`src/rtl/fpu_seq_if.sv`:
```
`default_nettype none
// ============================================================================
//  Module   : fpu_seq_if
//  Purpose  : Operand-issue and result-return handshake bundle for fpu_seq.
//  Revision : 1.0  initial release
// ============================================================================
interface fpu_seq_if #(
    parameter int EXP_W = 8,
    parameter int MAN_W = 23
);
    localparam int c_w = 1 + EXP_W + MAN_W;

    logic           in_valid;
    logic           in_ready;
    logic [c_w-1:0] num1;
    logic [c_w-1:0] num2;
    logic [3:0]     op;
    logic           out_valid;
    logic           out_ready;
    logic [c_w-1:0] result;
    logic [3:0]     flags;

    modport master (
        output in_valid, num1, num2, op, out_ready,
        input  in_ready, out_valid, result, flags
    );

    modport slave (
        input  in_valid, num1, num2, op, out_ready,
        output in_ready, out_valid, result, flags
    );
endinterface
`default_nettype wire

```
`src/rtl/fpu_seq.sv`:
```
`default_nettype none
// ============================================================================
//  Module   : fpu_seq
//  Purpose  : Multicycle add/sub/mul/div FPU, truncating, one op in flight.
//  Revision : 1.0  initial release
// ============================================================================
module fpu_seq #(
    parameter int EXP_W = 8,
    parameter int MAN_W = 23
) (
    input  logic      clk,
    input  logic      rst,
    fpu_seq_if.slave  bus
);
    localparam int c_w         = 1 + EXP_W + MAN_W;
    localparam int c_sig_w     = MAN_W + 1;
    localparam int c_sum_w     = c_sig_w + 4;
    localparam int c_acc_w     = 2 * c_sig_w;
    localparam int c_lw        = $clog2(c_acc_w);
    localparam int c_xw        = EXP_W + c_lw + 2;
    localparam int c_div_steps = MAN_W + 2;
    localparam int c_cw        = $clog2(c_div_steps + 1);
    localparam int c_bias      = 2**(EXP_W-1) - 1;

    localparam logic [2:0] c_st_idle   = 3'd0;
    localparam logic [2:0] c_st_unpack = 3'd1;
    localparam logic [2:0] c_st_exec   = 3'd2;
    localparam logic [2:0] c_st_norm   = 3'd3;
    localparam logic [2:0] c_st_done   = 3'd4;

    localparam logic [3:0] c_op_add = 4'd0;
    localparam logic [3:0] c_op_sub = 4'd1;
    localparam logic [3:0] c_op_mul = 4'd2;
    localparam logic [3:0] c_op_div = 4'd3;

    localparam logic [EXP_W-1:0]      c_exp_max   = {EXP_W{1'b1}};
    localparam logic [c_w-1:0]        c_nan       = {1'b0, {EXP_W{1'b1}}, 1'b1, {(MAN_W-1){1'b0}}};
    localparam logic signed [c_xw-1:0] c_bias_x    = c_xw'(c_bias);
    localparam logic signed [c_xw-1:0] c_exp_max_x = c_xw'(2**EXP_W - 1);
    localparam logic signed [c_xw-1:0] c_zero_x    = '0;
    localparam logic signed [c_xw-1:0] c_unit_x    = c_xw'(c_acc_w - 2);
    localparam logic [c_cw-1:0]        c_cnt_last  = c_cw'(c_div_steps);
    localparam logic [c_lw-1:0]        c_top_pos   = c_lw'(c_acc_w - 1);

    localparam logic [3:0] c_flg_inv = 4'b1000;
    localparam logic [3:0] c_flg_dbz = 4'b0100;
    localparam logic [3:0] c_flg_ovf = 4'b0010;
    localparam logic [3:0] c_flg_unf = 4'b0001;

    function automatic logic [c_w-1:0] f_inf(input logic s);
        return {s, c_exp_max, {MAN_W{1'b0}}};
    endfunction

    function automatic logic [c_w-1:0] f_zero(input logic s);
        return {s, {(c_w-1){1'b0}}};
    endfunction

    logic [2:0]               r_state, w_next;
    logic                     w_in_ready, w_out_valid;
    logic [c_w-1:0]           r_num1, r_num2;
    logic [3:0]               r_op;
    logic                     r_special, r_sign, r_eff_sub;
    logic [c_sig_w-1:0]       r_sig_a, r_sig_b;
    logic [EXP_W-1:0]         r_diff;
    logic signed [c_xw-1:0]   r_exp;
    logic [c_acc_w-1:0]       r_acc;
    logic [c_sig_w:0]         r_rem;
    logic [c_cw-1:0]          r_cnt;
    logic [c_w-1:0]           r_result;
    logic [3:0]               r_flags;

    // ---------------- operand classification and special-value decisions
    logic                     w_s1, w_s2, w_s2e, w_sx, w_swap, w_is_addsub;
    logic [EXP_W-1:0]         w_e1, w_e2;
    logic [MAN_W-1:0]         w_f1, w_f2;
    logic                     w_zero1, w_zero2, w_inf1, w_inf2, w_nan1, w_nan2;
    logic [c_sig_w-1:0]       w_sig1, w_sig2;
    logic signed [c_xw-1:0]   w_e1x, w_e2x;
    logic                     w_special;
    logic [c_w-1:0]           w_spec_res;
    logic [3:0]               w_spec_flg;

    always_comb begin
        w_s1        = r_num1[c_w-1];
        w_s2        = r_num2[c_w-1];
        w_e1        = r_num1[c_w-2 -: EXP_W];
        w_e2        = r_num2[c_w-2 -: EXP_W];
        w_f1        = r_num1[MAN_W-1:0];
        w_f2        = r_num2[MAN_W-1:0];
        w_s2e       = (r_op == c_op_sub) ? ~w_s2 : w_s2;
        w_sx        = w_s1 ^ w_s2;
        w_is_addsub = (r_op == c_op_add) || (r_op == c_op_sub);
        w_swap      = r_num2[c_w-2:0] > r_num1[c_w-2:0];
        w_zero1     = (w_e1 == '0);
        w_zero2     = (w_e2 == '0);
        w_inf1      = (w_e1 == c_exp_max) && (w_f1 == '0);
        w_inf2      = (w_e2 == c_exp_max) && (w_f2 == '0);
        w_nan1      = (w_e1 == c_exp_max) && (w_f1 != '0);
        w_nan2      = (w_e2 == c_exp_max) && (w_f2 != '0);
        // Denormals carry no hidden bit: they behave exactly like zero.
        w_sig1      = w_zero1 ? '0 : {1'b1, w_f1};
        w_sig2      = w_zero2 ? '0 : {1'b1, w_f2};
        w_e1x       = c_xw'(w_e1);
        w_e2x       = c_xw'(w_e2);

        w_special  = 1'b1;
        w_spec_res = c_nan;
        w_spec_flg = c_flg_inv;
        if (r_op > c_op_div || w_nan1 || w_nan2) begin
            w_special = 1'b1;
        end else if (w_is_addsub) begin
            if (w_inf1 && w_inf2) begin
                if (w_s1 == w_s2e) begin
                    w_spec_res = f_inf(w_s1);
                    w_spec_flg = '0;
                end
            end else if (w_inf1) begin
                w_spec_res = f_inf(w_s1);
                w_spec_flg = '0;
            end else if (w_inf2) begin
                w_spec_res = f_inf(w_s2e);
                w_spec_flg = '0;
            end else begin
                w_special = 1'b0;
            end
        end else if (r_op == c_op_mul) begin
            if ((w_inf1 && w_zero2) || (w_zero1 && w_inf2)) begin
                w_special = 1'b1;
            end else if (w_inf1 || w_inf2) begin
                w_spec_res = f_inf(w_sx);
                w_spec_flg = '0;
            end else if (w_zero1 || w_zero2) begin
                w_spec_res = f_zero(w_sx);
                w_spec_flg = '0;
            end else begin
                w_special = 1'b0;
            end
        end else begin
            if ((w_zero1 && w_zero2) || (w_inf1 && w_inf2)) begin
                w_special = 1'b1;
            end else if (w_inf1) begin
                w_spec_res = f_inf(w_sx);
                w_spec_flg = '0;
            end else if (w_inf2) begin
                w_spec_res = f_zero(w_sx);
                w_spec_flg = '0;
            end else if (w_zero2) begin
                w_spec_res = f_inf(w_sx);
                w_spec_flg = c_flg_dbz;
            end else if (w_zero1) begin
                w_spec_res = f_zero(w_sx);
                w_spec_flg = '0;
            end else begin
                w_special = 1'b0;
            end
        end
    end

    // ---------------- execute datapath: aligned add, divider step
    logic [c_sum_w-1:0]  w_big, w_small, w_sum;
    logic                w_rem_ge;
    logic [c_sig_w-1:0]  w_rem_sub;

    always_comb begin
        w_big     = {1'b0, r_sig_a, 3'b000};
        w_small   = {1'b0, r_sig_b, 3'b000} >> r_diff;
        w_sum     = r_eff_sub ? (w_big - w_small) : (w_big + w_small);
        w_rem_ge  = r_rem >= {1'b0, r_sig_b};
        w_rem_sub = c_sig_w'(r_rem - {1'b0, r_sig_b});
    end

    // ---------------- normalise and pack; unit bit lives at c_acc_w-2
    logic [c_lw-1:0]         w_lead;
    logic signed [c_xw-1:0]  w_lead_x, w_nexp;
    logic [MAN_W-1:0]        w_mant;
    logic [c_w-1:0]          w_pack_res;
    logic [3:0]              w_pack_flg;

    always_comb begin
        w_lead = '0;
        for (int i = 0; i < c_acc_w; i++) begin
            if (r_acc[i]) w_lead = c_lw'(i);
        end
        w_lead_x = c_xw'(w_lead);
        w_nexp   = r_exp + w_lead_x - c_unit_x;
        w_mant   = MAN_W'((r_acc << (c_top_pos - w_lead)) >> (c_acc_w - 1 - MAN_W));

        w_pack_res = {r_sign, w_nexp[EXP_W-1:0], w_mant};
        w_pack_flg = '0;
        if (r_acc == '0) begin
            w_pack_res = '0;
        end else if (w_nexp >= c_exp_max_x) begin
            w_pack_res = f_inf(r_sign);
            w_pack_flg = c_flg_ovf;
        end else if (w_nexp <= c_zero_x) begin
            w_pack_res = f_zero(r_sign);
            w_pack_flg = c_flg_unf;
        end
    end

    // ---------------- control FSM
    always_ff @(posedge clk) begin
        if (rst) r_state <= c_st_idle;
        else     r_state <= w_next;
    end

    always_comb begin
        w_next      = r_state;
        w_in_ready  = 1'b0;
        w_out_valid = 1'b0;
        case (r_state)
            c_st_idle: begin
                w_in_ready = 1'b1;
                if (bus.in_valid) w_next = c_st_unpack;
            end
            c_st_unpack: w_next = c_st_exec;
            // Specials spend one idle EXEC cycle so all short paths share one latency.
            c_st_exec: begin
                if (r_op != c_op_div || r_special || r_cnt == c_cnt_last)
                    w_next = c_st_norm;
            end
            c_st_norm: w_next = c_st_done;
            c_st_done: begin
                w_out_valid = 1'b1;
                if (bus.out_ready) w_next = c_st_idle;
            end
            default: w_next = c_st_idle;
        endcase
    end

    // ---------------- datapath registers
    always_ff @(posedge clk) begin
        if (rst) begin
            r_num1    <= '0;
            r_num2    <= '0;
            r_op      <= '0;
            r_special <= 1'b0;
            r_sign    <= 1'b0;
            r_eff_sub <= 1'b0;
            r_sig_a   <= '0;
            r_sig_b   <= '0;
            r_diff    <= '0;
            r_exp     <= '0;
            r_acc     <= '0;
            r_rem     <= '0;
            r_cnt     <= '0;
            r_result  <= '0;
            r_flags   <= '0;
        end else begin
            case (r_state)
                c_st_idle: begin
                    if (bus.in_valid) begin
                        r_num1  <= bus.num1;
                        r_num2  <= bus.num2;
                        r_op    <= bus.op;
                        r_flags <= '0;
                    end
                end
                c_st_unpack: begin
                    r_special <= w_special;
                    r_eff_sub <= w_s1 ^ w_s2e;
                    r_sig_a   <= (w_is_addsub && w_swap) ? w_sig2 : w_sig1;
                    r_sig_b   <= (w_is_addsub && w_swap) ? w_sig1 : w_sig2;
                    r_diff    <= w_swap ? (w_e2 - w_e1) : (w_e1 - w_e2);
                    r_rem     <= {1'b0, w_sig1};
                    r_acc     <= '0;
                    r_cnt     <= '0;
                    if (w_is_addsub) begin
                        r_sign <= w_swap ? w_s2e : w_s1;
                        r_exp  <= w_swap ? w_e2x : w_e1x;
                    end else begin
                        r_sign <= w_sx;
                        r_exp  <= (r_op == c_op_mul) ? (w_e1x + w_e2x - c_bias_x)
                                                     : (w_e1x - w_e2x + c_bias_x);
                    end
                    if (w_special) begin
                        r_result <= w_spec_res;
                        r_flags  <= w_spec_flg;
                    end
                end
                c_st_exec: begin
                    if (!r_special) begin
                        if (w_is_addsub) begin
                            r_acc <= c_acc_w'(w_sum) << (c_acc_w - c_sum_w);
                        end else if (r_op == c_op_mul) begin
                            r_acc <= c_acc_w'(r_sig_a) * c_acc_w'(r_sig_b);
                        end else if (r_cnt == c_cnt_last) begin
                            // Quotient unit bit sits at c_sig_w; move it to the common unit slot.
                            r_acc <= r_acc << (c_sig_w - 2);
                            r_cnt <= '0;
                        end else begin
                            r_acc <= {r_acc[c_acc_w-2:0], w_rem_ge};
                            r_rem <= w_rem_ge ? {w_rem_sub, 1'b0} : {r_rem[c_sig_w-1:0], 1'b0};
                            r_cnt <= r_cnt + 1'b1;
                        end
                    end
                end
                c_st_norm: begin
                    if (!r_special) begin
                        r_result <= w_pack_res;
                        r_flags  <= w_pack_flg;
                    end
                end
                default: ;
            endcase
        end
    end

    assign bus.in_ready  = w_in_ready;
    assign bus.out_valid = w_out_valid;
    assign bus.result    = r_result;
    assign bus.flags     = r_flags;
endmodule
`default_nettype wire

```
`src/flat_wrapper.sv`:
```
// flat-port wrapper written by rule: the top's interface ports become plain ports
module fpu_seq_flat 
#(
    parameter int EXP_W = 8,
    parameter int MAN_W = 23
)
  (clk, rst, bus_in_valid, bus_num1, bus_num2, bus_op, bus_out_ready, bus_in_ready, bus_out_valid, bus_result, bus_flags);
  fpu_seq_if #(.EXP_W(EXP_W), .MAN_W(MAN_W)) bus_i ();
  input  logic clk;
  input  logic rst;
  input wire logic [$bits(bus_i.in_valid)-1:0] bus_in_valid;
  input wire logic [$bits(bus_i.num1)-1:0] bus_num1;
  input wire logic [$bits(bus_i.num2)-1:0] bus_num2;
  input wire logic [$bits(bus_i.op)-1:0] bus_op;
  input wire logic [$bits(bus_i.out_ready)-1:0] bus_out_ready;
  output wire logic [$bits(bus_i.in_ready)-1:0] bus_in_ready;
  output wire logic [$bits(bus_i.out_valid)-1:0] bus_out_valid;
  output wire logic [$bits(bus_i.result)-1:0] bus_result;
  output wire logic [$bits(bus_i.flags)-1:0] bus_flags;
  assign bus_i.in_valid = bus_in_valid;
  assign bus_i.num1 = bus_num1;
  assign bus_i.num2 = bus_num2;
  assign bus_i.op = bus_op;
  assign bus_i.out_ready = bus_out_ready;
  assign bus_in_ready = bus_i.in_ready;
  assign bus_out_valid = bus_i.out_valid;
  assign bus_result = bus_i.result;
  assign bus_flags = bus_i.flags;
  fpu_seq #(.EXP_W(EXP_W), .MAN_W(MAN_W)) u_core (.clk(clk), .rst(rst), .bus(bus_i));
endmodule
```
`config.mk`:
```
export PLATFORM = ihp-sg13g2
export DESIGN_NAME = fpu_seq_flat
export DESIGN_NICKNAME = d
export VERILOG_FILES = /design/src/rtl/fpu_seq_if.sv /design/src/rtl/fpu_seq.sv /design/src/flat_wrapper.sv
export SDC_FILE = /design/constraint.sdc
export NUM_CORES = 2
export LEC_CHECK = 0
export ABC_AREA = 1
export BUFFER_PORTS_ARGS = -buffer_cell sg13g2_buf_2
export CORE_UTILIZATION = 65
export DETAILED_ROUTE_END_ITERATION = 8
export GPL_ROUTABILITY_DRIVEN = 0
export MAX_ROUTING_LAYER = Metal4
export PLACE_DENSITY = 0.81
export SLEW_MARGIN = 0
export SYNTH_ARGS = -nofsm -noshare
export SYNTH_HDL_FRONTEND = slang
export SYNTH_SLANG_ARGS = --single-unit
```
`constraint.sdc`:
```
create_clock -name clk -period 4.37 [get_ports clk]
set_input_delay 0.874 -clock clk [delete_from_list [all_inputs] [get_ports clk]]
set_output_delay 0.874 -clock clk [all_outputs]
set_load 0.02 [all_outputs]
```
# [Word level (Yosys, flattened, before mapping)]
# Cells that the tools add are included.
[totals] wordCells=235 output_inout_bits=38 input_bits=72 register_bits=260
[op_classes] eq_ne=20 n_lt_le_gt_ge=5 n_reduce_logical=37 n_mul=1 addsub=13 bitwise=3 shift=2 muxes=138
[ops] cell="32-bit two-way mux" n=18
[ops] cell="48-bit two-way mux" n=4
[ops] cell="25-bit two-way mux" n=5
[ops] cell="4-bit two-way mux" n=28
[ops] cell="5-bit two-way mux" n=20
[ops] cell="24-bit two-way mux" n=4
[ops] cell="6-bit two-way mux" n=16
[ops] cell="48-bit case mux with 2 select lines" n=1
[ops] cell="32-bit case mux with 2 select lines" n=1
[ops] cell="31-bit two-way mux" n=2
[ops] cell="25-bit case mux with 2 select lines" n=1
[ops] cell="48-bit zero test" n=1
[ops] cell="24-bit by 24-bit multiplier with 48-bit output" n=1
[ops] cell="48-bit by 6-bit << shifter with 47-bit output" n=1
[ops] cell="23-bit zero test" n=2
[ops] cell="23-bit nonzero test" n=2
[ops] cell="16-bit two-way mux" n=2
[ops] cell="31-bit > comparator" n=1
[ops] cell="27-bit by 28-bit adder with 28-bit output" n=1
[ops] cell="28-bit two-way mux" n=1
[ops] cell="27-bit by 8-bit >> shifter with 28-bit output" n=1
[ops] cell="27-bit by 28-bit subtractor with 28-bit output" n=1
[ops] cell="25-bit by 24-bit greater-or-equal comparator with 1-bit output" n=1
[ops] cell="24-bit subtractor" n=1
[ops] cell="other kinds (43)" n=103

# [Longest topological paths before layout]
[depth] depth_word=55 depth_mapped=66 ltp_nobuf=65

# [Least setup slack after synthesis]
# No wires, ideal clock.
[synth_timing] path_type="reg2reg" startpoint="register u_core.r_sig_a[2]" endpoint="register u_core.r_acc[40]" arrival_time_ns=3.914 n_path_buf=2 path_slack_ns=0.332 t_required_ns=4.246 synth_period_minus_slack_ns=4.038 path_stages_with_launch=51 setup_ns=0.124 path_cell_list="dfrbpq_1 buf_16 buf_16 nand2_2 xor2_1 a21oi_2 xnor2_1 xor2_1 xnor2_1 xor2_1 xor2_1 nand2_2 nand2_2 xnor2_1 xnor2_1 xnor2_1 xnor2_1 xnor2_1 [... 15 more ...] nand2_2 nand2_2 nand2_2 nand2_2 nand2_2 nand2_2 nand2_2 nand2_2 nand2_2 nand2_2 nand2_2 xnor2_1 nand2_2 nand2_2 nand2_2 nand2_2 nand2_2 a21oi_2"
[synth_via] elab_chain_len=5 elab_cells_between_ends=8 classes_between="add/sub (2); mul (1); mux (5)"
[synth_rtl] item="from (decl)" line="fpu_seq.sv:63" source="logic [c_sig_w-1:0] r_sig_a, r_sig_b;"
[synth_rtl] item="from (signal assigned)" line="fpu_seq.sv:262" source="r_sig_a <= (w_is_addsub && w_swap) ? w_sig2 : w_sig1;"
[synth_rtl] item="24-bit by 24-bit multiplier with 48-bit output (tied with other cells)" line="fpu_seq.sv:286" source="r_acc <= c_acc_w'(r_sig_a) * c_acc_w'(r_sig_b);"
[synth_rtl] item="48-bit two-way mux or 28-bit two-way mux (tied branches)" line="fpu_seq.sv:285, fpu_seq.sv:167"
[synth_rtl] item="48-bit two-way mux (*)" line="fpu_seq.sv:283" source="if (w_is_addsub) begin"
[synth_rtl] item="48-bit two-way mux (*)" line="fpu_seq.sv:282" source="if (!r_special) begin"
[synth_rtl] item="48-bit case mux with 2 select lines (*)" line="fpu_seq.sv:250" source="case (r_state)"
[synth_rtl] item="to (signal assigned)" line="fpu_seq.sv:284" source="r_acc <= c_acc_w'(w_sum) << (c_acc_w - c_sum_w);"
[synth_rtl] item="to (signal assigned)" line="fpu_seq.sv:286"
[synth_rtl] item="to (signal assigned)" line="fpu_seq.sv:289" source="r_acc <= r_acc << (c_sig_w - 2);"
[synth_rtl] item="to (decl)" line="fpu_seq.sv:66" source="logic [c_acc_w-1:0] r_acc;"
# Mark *: on every way between the ends. The rest lies on a longest branch, timed or not. The select of a mux whose other input is x is not followed.
# A chain may end at the register's enable or synchronous reset.

# [Worst setup path in the final report]
[layout_timing] startpoint="register u_core.r_sig_b[8]" endpoint="register u_core.r_acc[44]"
[layout_via] elab_chain_len=6 elab_cells_between_ends=9 classes_between="add/sub (2); mul (1); shift (1); mux (5)"
[layout_rtl] item="from (decl)" line="fpu_seq.sv:63"
[layout_rtl] item="from (signal assigned)" line="fpu_seq.sv:263" source="r_sig_b <= (w_is_addsub && w_swap) ? w_sig1 : w_sig2;"
[layout_rtl] item="parallel branches: the longest is 3 deep, another holds 24-bit by 24-bit multiplier with 48-bit output"
[layout_rtl] item="48-bit two-way mux (*)" line="fpu_seq.sv:283"
[layout_rtl] item="48-bit two-way mux (*)" line="fpu_seq.sv:282"
[layout_rtl] item="48-bit case mux with 2 select lines (*)" line="fpu_seq.sv:250"
# Every way passes the cells marked *. The select of a mux whose other input is x is not followed.

==> reports/qor.yml <==
status: "complete, but fails checks"
violations: "negative setup slack"
crit_type: "flip-flop to flip-flop"
portBuffers: 109
yosysWarnings: 1
grt_pass1_vias: 47620
viasPerCell: 6.052
cts-root-buf: "buf_16"
end_kind: "flip-flop"
synth_area_mm2: 0.07831
synth-seq-cells: 254
timing.final.crit_share: 1.086
grt-ovfl-total: 0
fillers: 5925
start_kind: "flip-flop"
drv_fanout: 0
crit_path_max_fanout: 8
worstMarginPinSlew_ns: 0.5280
postLayoutCellArea_mm2: 0.08988
synthCells: 7337
syn_area_per_cell_um2: 10.67
ir_drop_uv: 8541
slowest_delay_ns: 0.20
final_util: 0.7540
area_growth_pct: 14.77
period_needed_ns: 4.744
drt_iter0_markers: 4412
core_area_mm2: 0.1192
rsz0062_at_grt: "true"
path_clk_slew_ns: 0.03
worst_hold_slack_ns: 0.2899
post_drt_wl_per_cell_um: 23.68
wl_metal4_mm: 22.13
hp-class: "flip-flop to flip-flop"
slew_headroom: 0.7894
track_usage: 0.2383
ant_nets: 0
worst_slack_ns: -0.3744
fin_setup_tns_ns: -4.871
leakage_nw: 2311
fp.dieH_um: 382.1
grt_pass1_wl_mm: 310.4
synth.distinct_cells: 37
power_density_mw_per_mm2: 169.1
drv_cap: 0
vias: 52230
cts_tree: "done"
clockBufferDepth: 3
highest_layer: "Metal4"
drt_pass1_iterations: 5
maxSlewViolCount: 0
final_nets: 8703
setup_viol: 20
seq_area_mm2: 0.01248
wl_metal2_mm: 94.02
grt_antenna_before_repair: 0
cp_common_cell: "nand2_2"
drive_gt1_frac: 0.07161
rrSetupSlack_ns: -0.37
dr_wl_metal3_mm: 88.22
crit_slowest_cell: "dfrbpq_2"
initial_core_util: 0.6569
rows: 91
chipWidth_um: 382.1
num_antenna_cells: 0
nWellTaps: 0
dieArea_mm2: 0.1460
fin_skew_ns: 0.02114
multiInputGateArea_mm2: 0.05650
drc: 0
h-tree-depth: 3
place_area_mm2: 0.08597
grt_max_degree: 9
cts_num_sinks: 254
hold_viol_final: 0
cts_inserted_buffers: 41
boundaryPins: 110
arrival_ns: 4.88
yosysSeqAreaShare: 0.1589
dpl.hpwl_mm: 170.1
fmax_mhz: 210.8
required_ns: 4.51
drt-total-wl_mm: 204.4
clkLatencyLatePin_ns: 0.29
==> cells in the mapped netlist <==
master	n	share of area
a21o_1	102	0.017
a21oi_1	730	0.085
a21oi_2	8	0.0015
a221oi_1	41	0.0076
a22oi_1	101	0.014
and2_1	112	0.013
and3_1	8	0.0013
buf_1	379	0.035
buf_16	29	0.017
buf_2	63	0.0073
buf_4	12	0.0022
buf_8	22	0.0066
dfrbpq_1	254	0.16
dlygate4sd2_1	1	0.00019
inv_1	794	0.055
inv_2	13	0.0012
inv_4	2	0.00028
mux2_1	46	0.011
nand2_1	1383	0.13
nand2_2	125	0.017
nand2b_1	196	0.023
nand2b_2	6	0.0011
nand3_1	368	0.043
nand3b_1	17	0.0028
nand4_1	35	0.0049
nor2_1	640	0.059
nor2_2	4	0.00056
nor2b_1	138	0.016
nor2b_2	3	0.00049
nor3_1	36	0.0042
nor4_1	29	0.0040
o21ai_1	579	0.067
or2_1	11	0.0013
or3_1	1	0.00016
tiehi	1	0.000093
xnor2_1	481	0.089
xor2_1	567	0.11
==> path summary, 6_finish.rpt <==
path / startpoint / cells past startpoint / to
setup reg to reg: u_core.r_sig_b[8] / 52 / u_core.r_acc[44]
setup / recovery: u_core.r_sig_b[8] / 52 / u_core.r_acc[44]
hold / removal: u_core.r_op[3] / 2 / u_core.r_op[3]
hold reg to reg: u_core.r_op[3] / 2 / u_core.r_op[3]
==> metrics by stage <==
step                cells  setup slack, ns  power [mW]
finish               8630          -0.3744       15.20
global route         8630          -0.7652       16.00
CTS                  8556         -0.05894       14.63
detailed placement   8414          -0.1646       12.37
global placement     8413         -0.01792       12.11
floorplan            7590           0.3316       9.722
==> state kept, by name (all words and copies together) (netlist names), 3 cells and up <==
register and count:
u_core.r_acc 48, u_core.bus.result 32, u_core.r_num1 32, u_core.r_num2 32, u_core.r_rem 25, u_core.r_sig_a 24
u_core.r_sig_b 24, u_core.r_exp 10, u_core.r_diff 8, u_core.r_cnt 5, u_core.bus.flags 4, u_core.r_op 4
u_core.r_state 3
==> final cells by class <==
type / instances / area share
sequential: 254 / 0.1388
inverter: 809 / 0.04960
multi-input combinational: 5767 / 0.6287
timing repair buffer: 1504 / 0.1416
clock buffer: 41 / 0.02069
tie: 254 / 0.02051
clock inverter: 1 / 0.00008075
==> cell families (layout without fill, tap and decap cells) <==
logic type	count (synthesis)	count (layout)	synth area share
and+or+nand+nor	3112	3112	0.3199
AOI/OAI and AO/OA	1561	1561	0.1913
buffers and inverters	1315	2355	0.1249
xor gates and xnor gates	1048	1048	0.1943
DFF	254	254	0.1589
muxes	46	46	0.01066
other	1	254	0.00009268
==> cell usage in the layout, fill, tap and decap left out, drive strengths merged <==
| cell type | instances |
|---|---|
| a21o | 102 |
| a21oi | 738 |
| a221oi | 41 |
| a22oi | 101 |
| and2 | 112 |
| and3 | 8 |
| buf | 1545 |
| dfrbpq | 254 |
| inv | 810 |
| mux2 | 46 |
| nand2 | 1508 |
| nand2b | 202 |
| nand3 | 368 |
| nand3b | 17 |
| nand4 | 35 |
| nor2 | 644 |
| nor2b | 141 |
| nor3 | 36 |
| nor4 | 29 |
| o21ai | 579 |
| or2 | 11 |
| or3 | 1 |
| tiehi | 254 |
| xnor2 | 481 |
| xor2 | 567 |
==> power by group <==
| group | switching (mW) | internal, mW | total, mW |
|---|---|---|---|
| Clock | 0.777 | 1.37 | 2.15 |
| Combinational | 5.70 | 3.67 | 9.37 |
| Sequential | 0.202 | 3.48 | 3.68 |
| Total | 6.68 | 8.52 | 15.2 |
==> layer usage <==
metal	track usage	up-vias
Metal1	-	25810
Metal2	0.4199	23250
Metal3	0.2720	3171
Metal4	0.01440	0
Metal5	-	-
==> timing repair <==
item,4_1_cts,5_1_grt
endpoints found under the hold margin,0,0
hold buffers,0,0
setup buffers,100,96
gates resized for setup,42,136
setup endpoints to repair,16,85
pin swaps,80,166
==> worst max-delay path, delay by kind of cell (launching register included) <==
| family | cells | cell delay (ns) |
|---|---|---|
| AND/OR/NAND/NOR | 30 | 1.88 |
| XOR/XNOR | 6 | 0.90 |
| buffers and inverters | 10 | 0.87 |
| AO/OA/AOI/OAI | 6 | 0.69 |
| flip-flops | 1 | 0.20 |
Power figures use the tool's default switching activity.
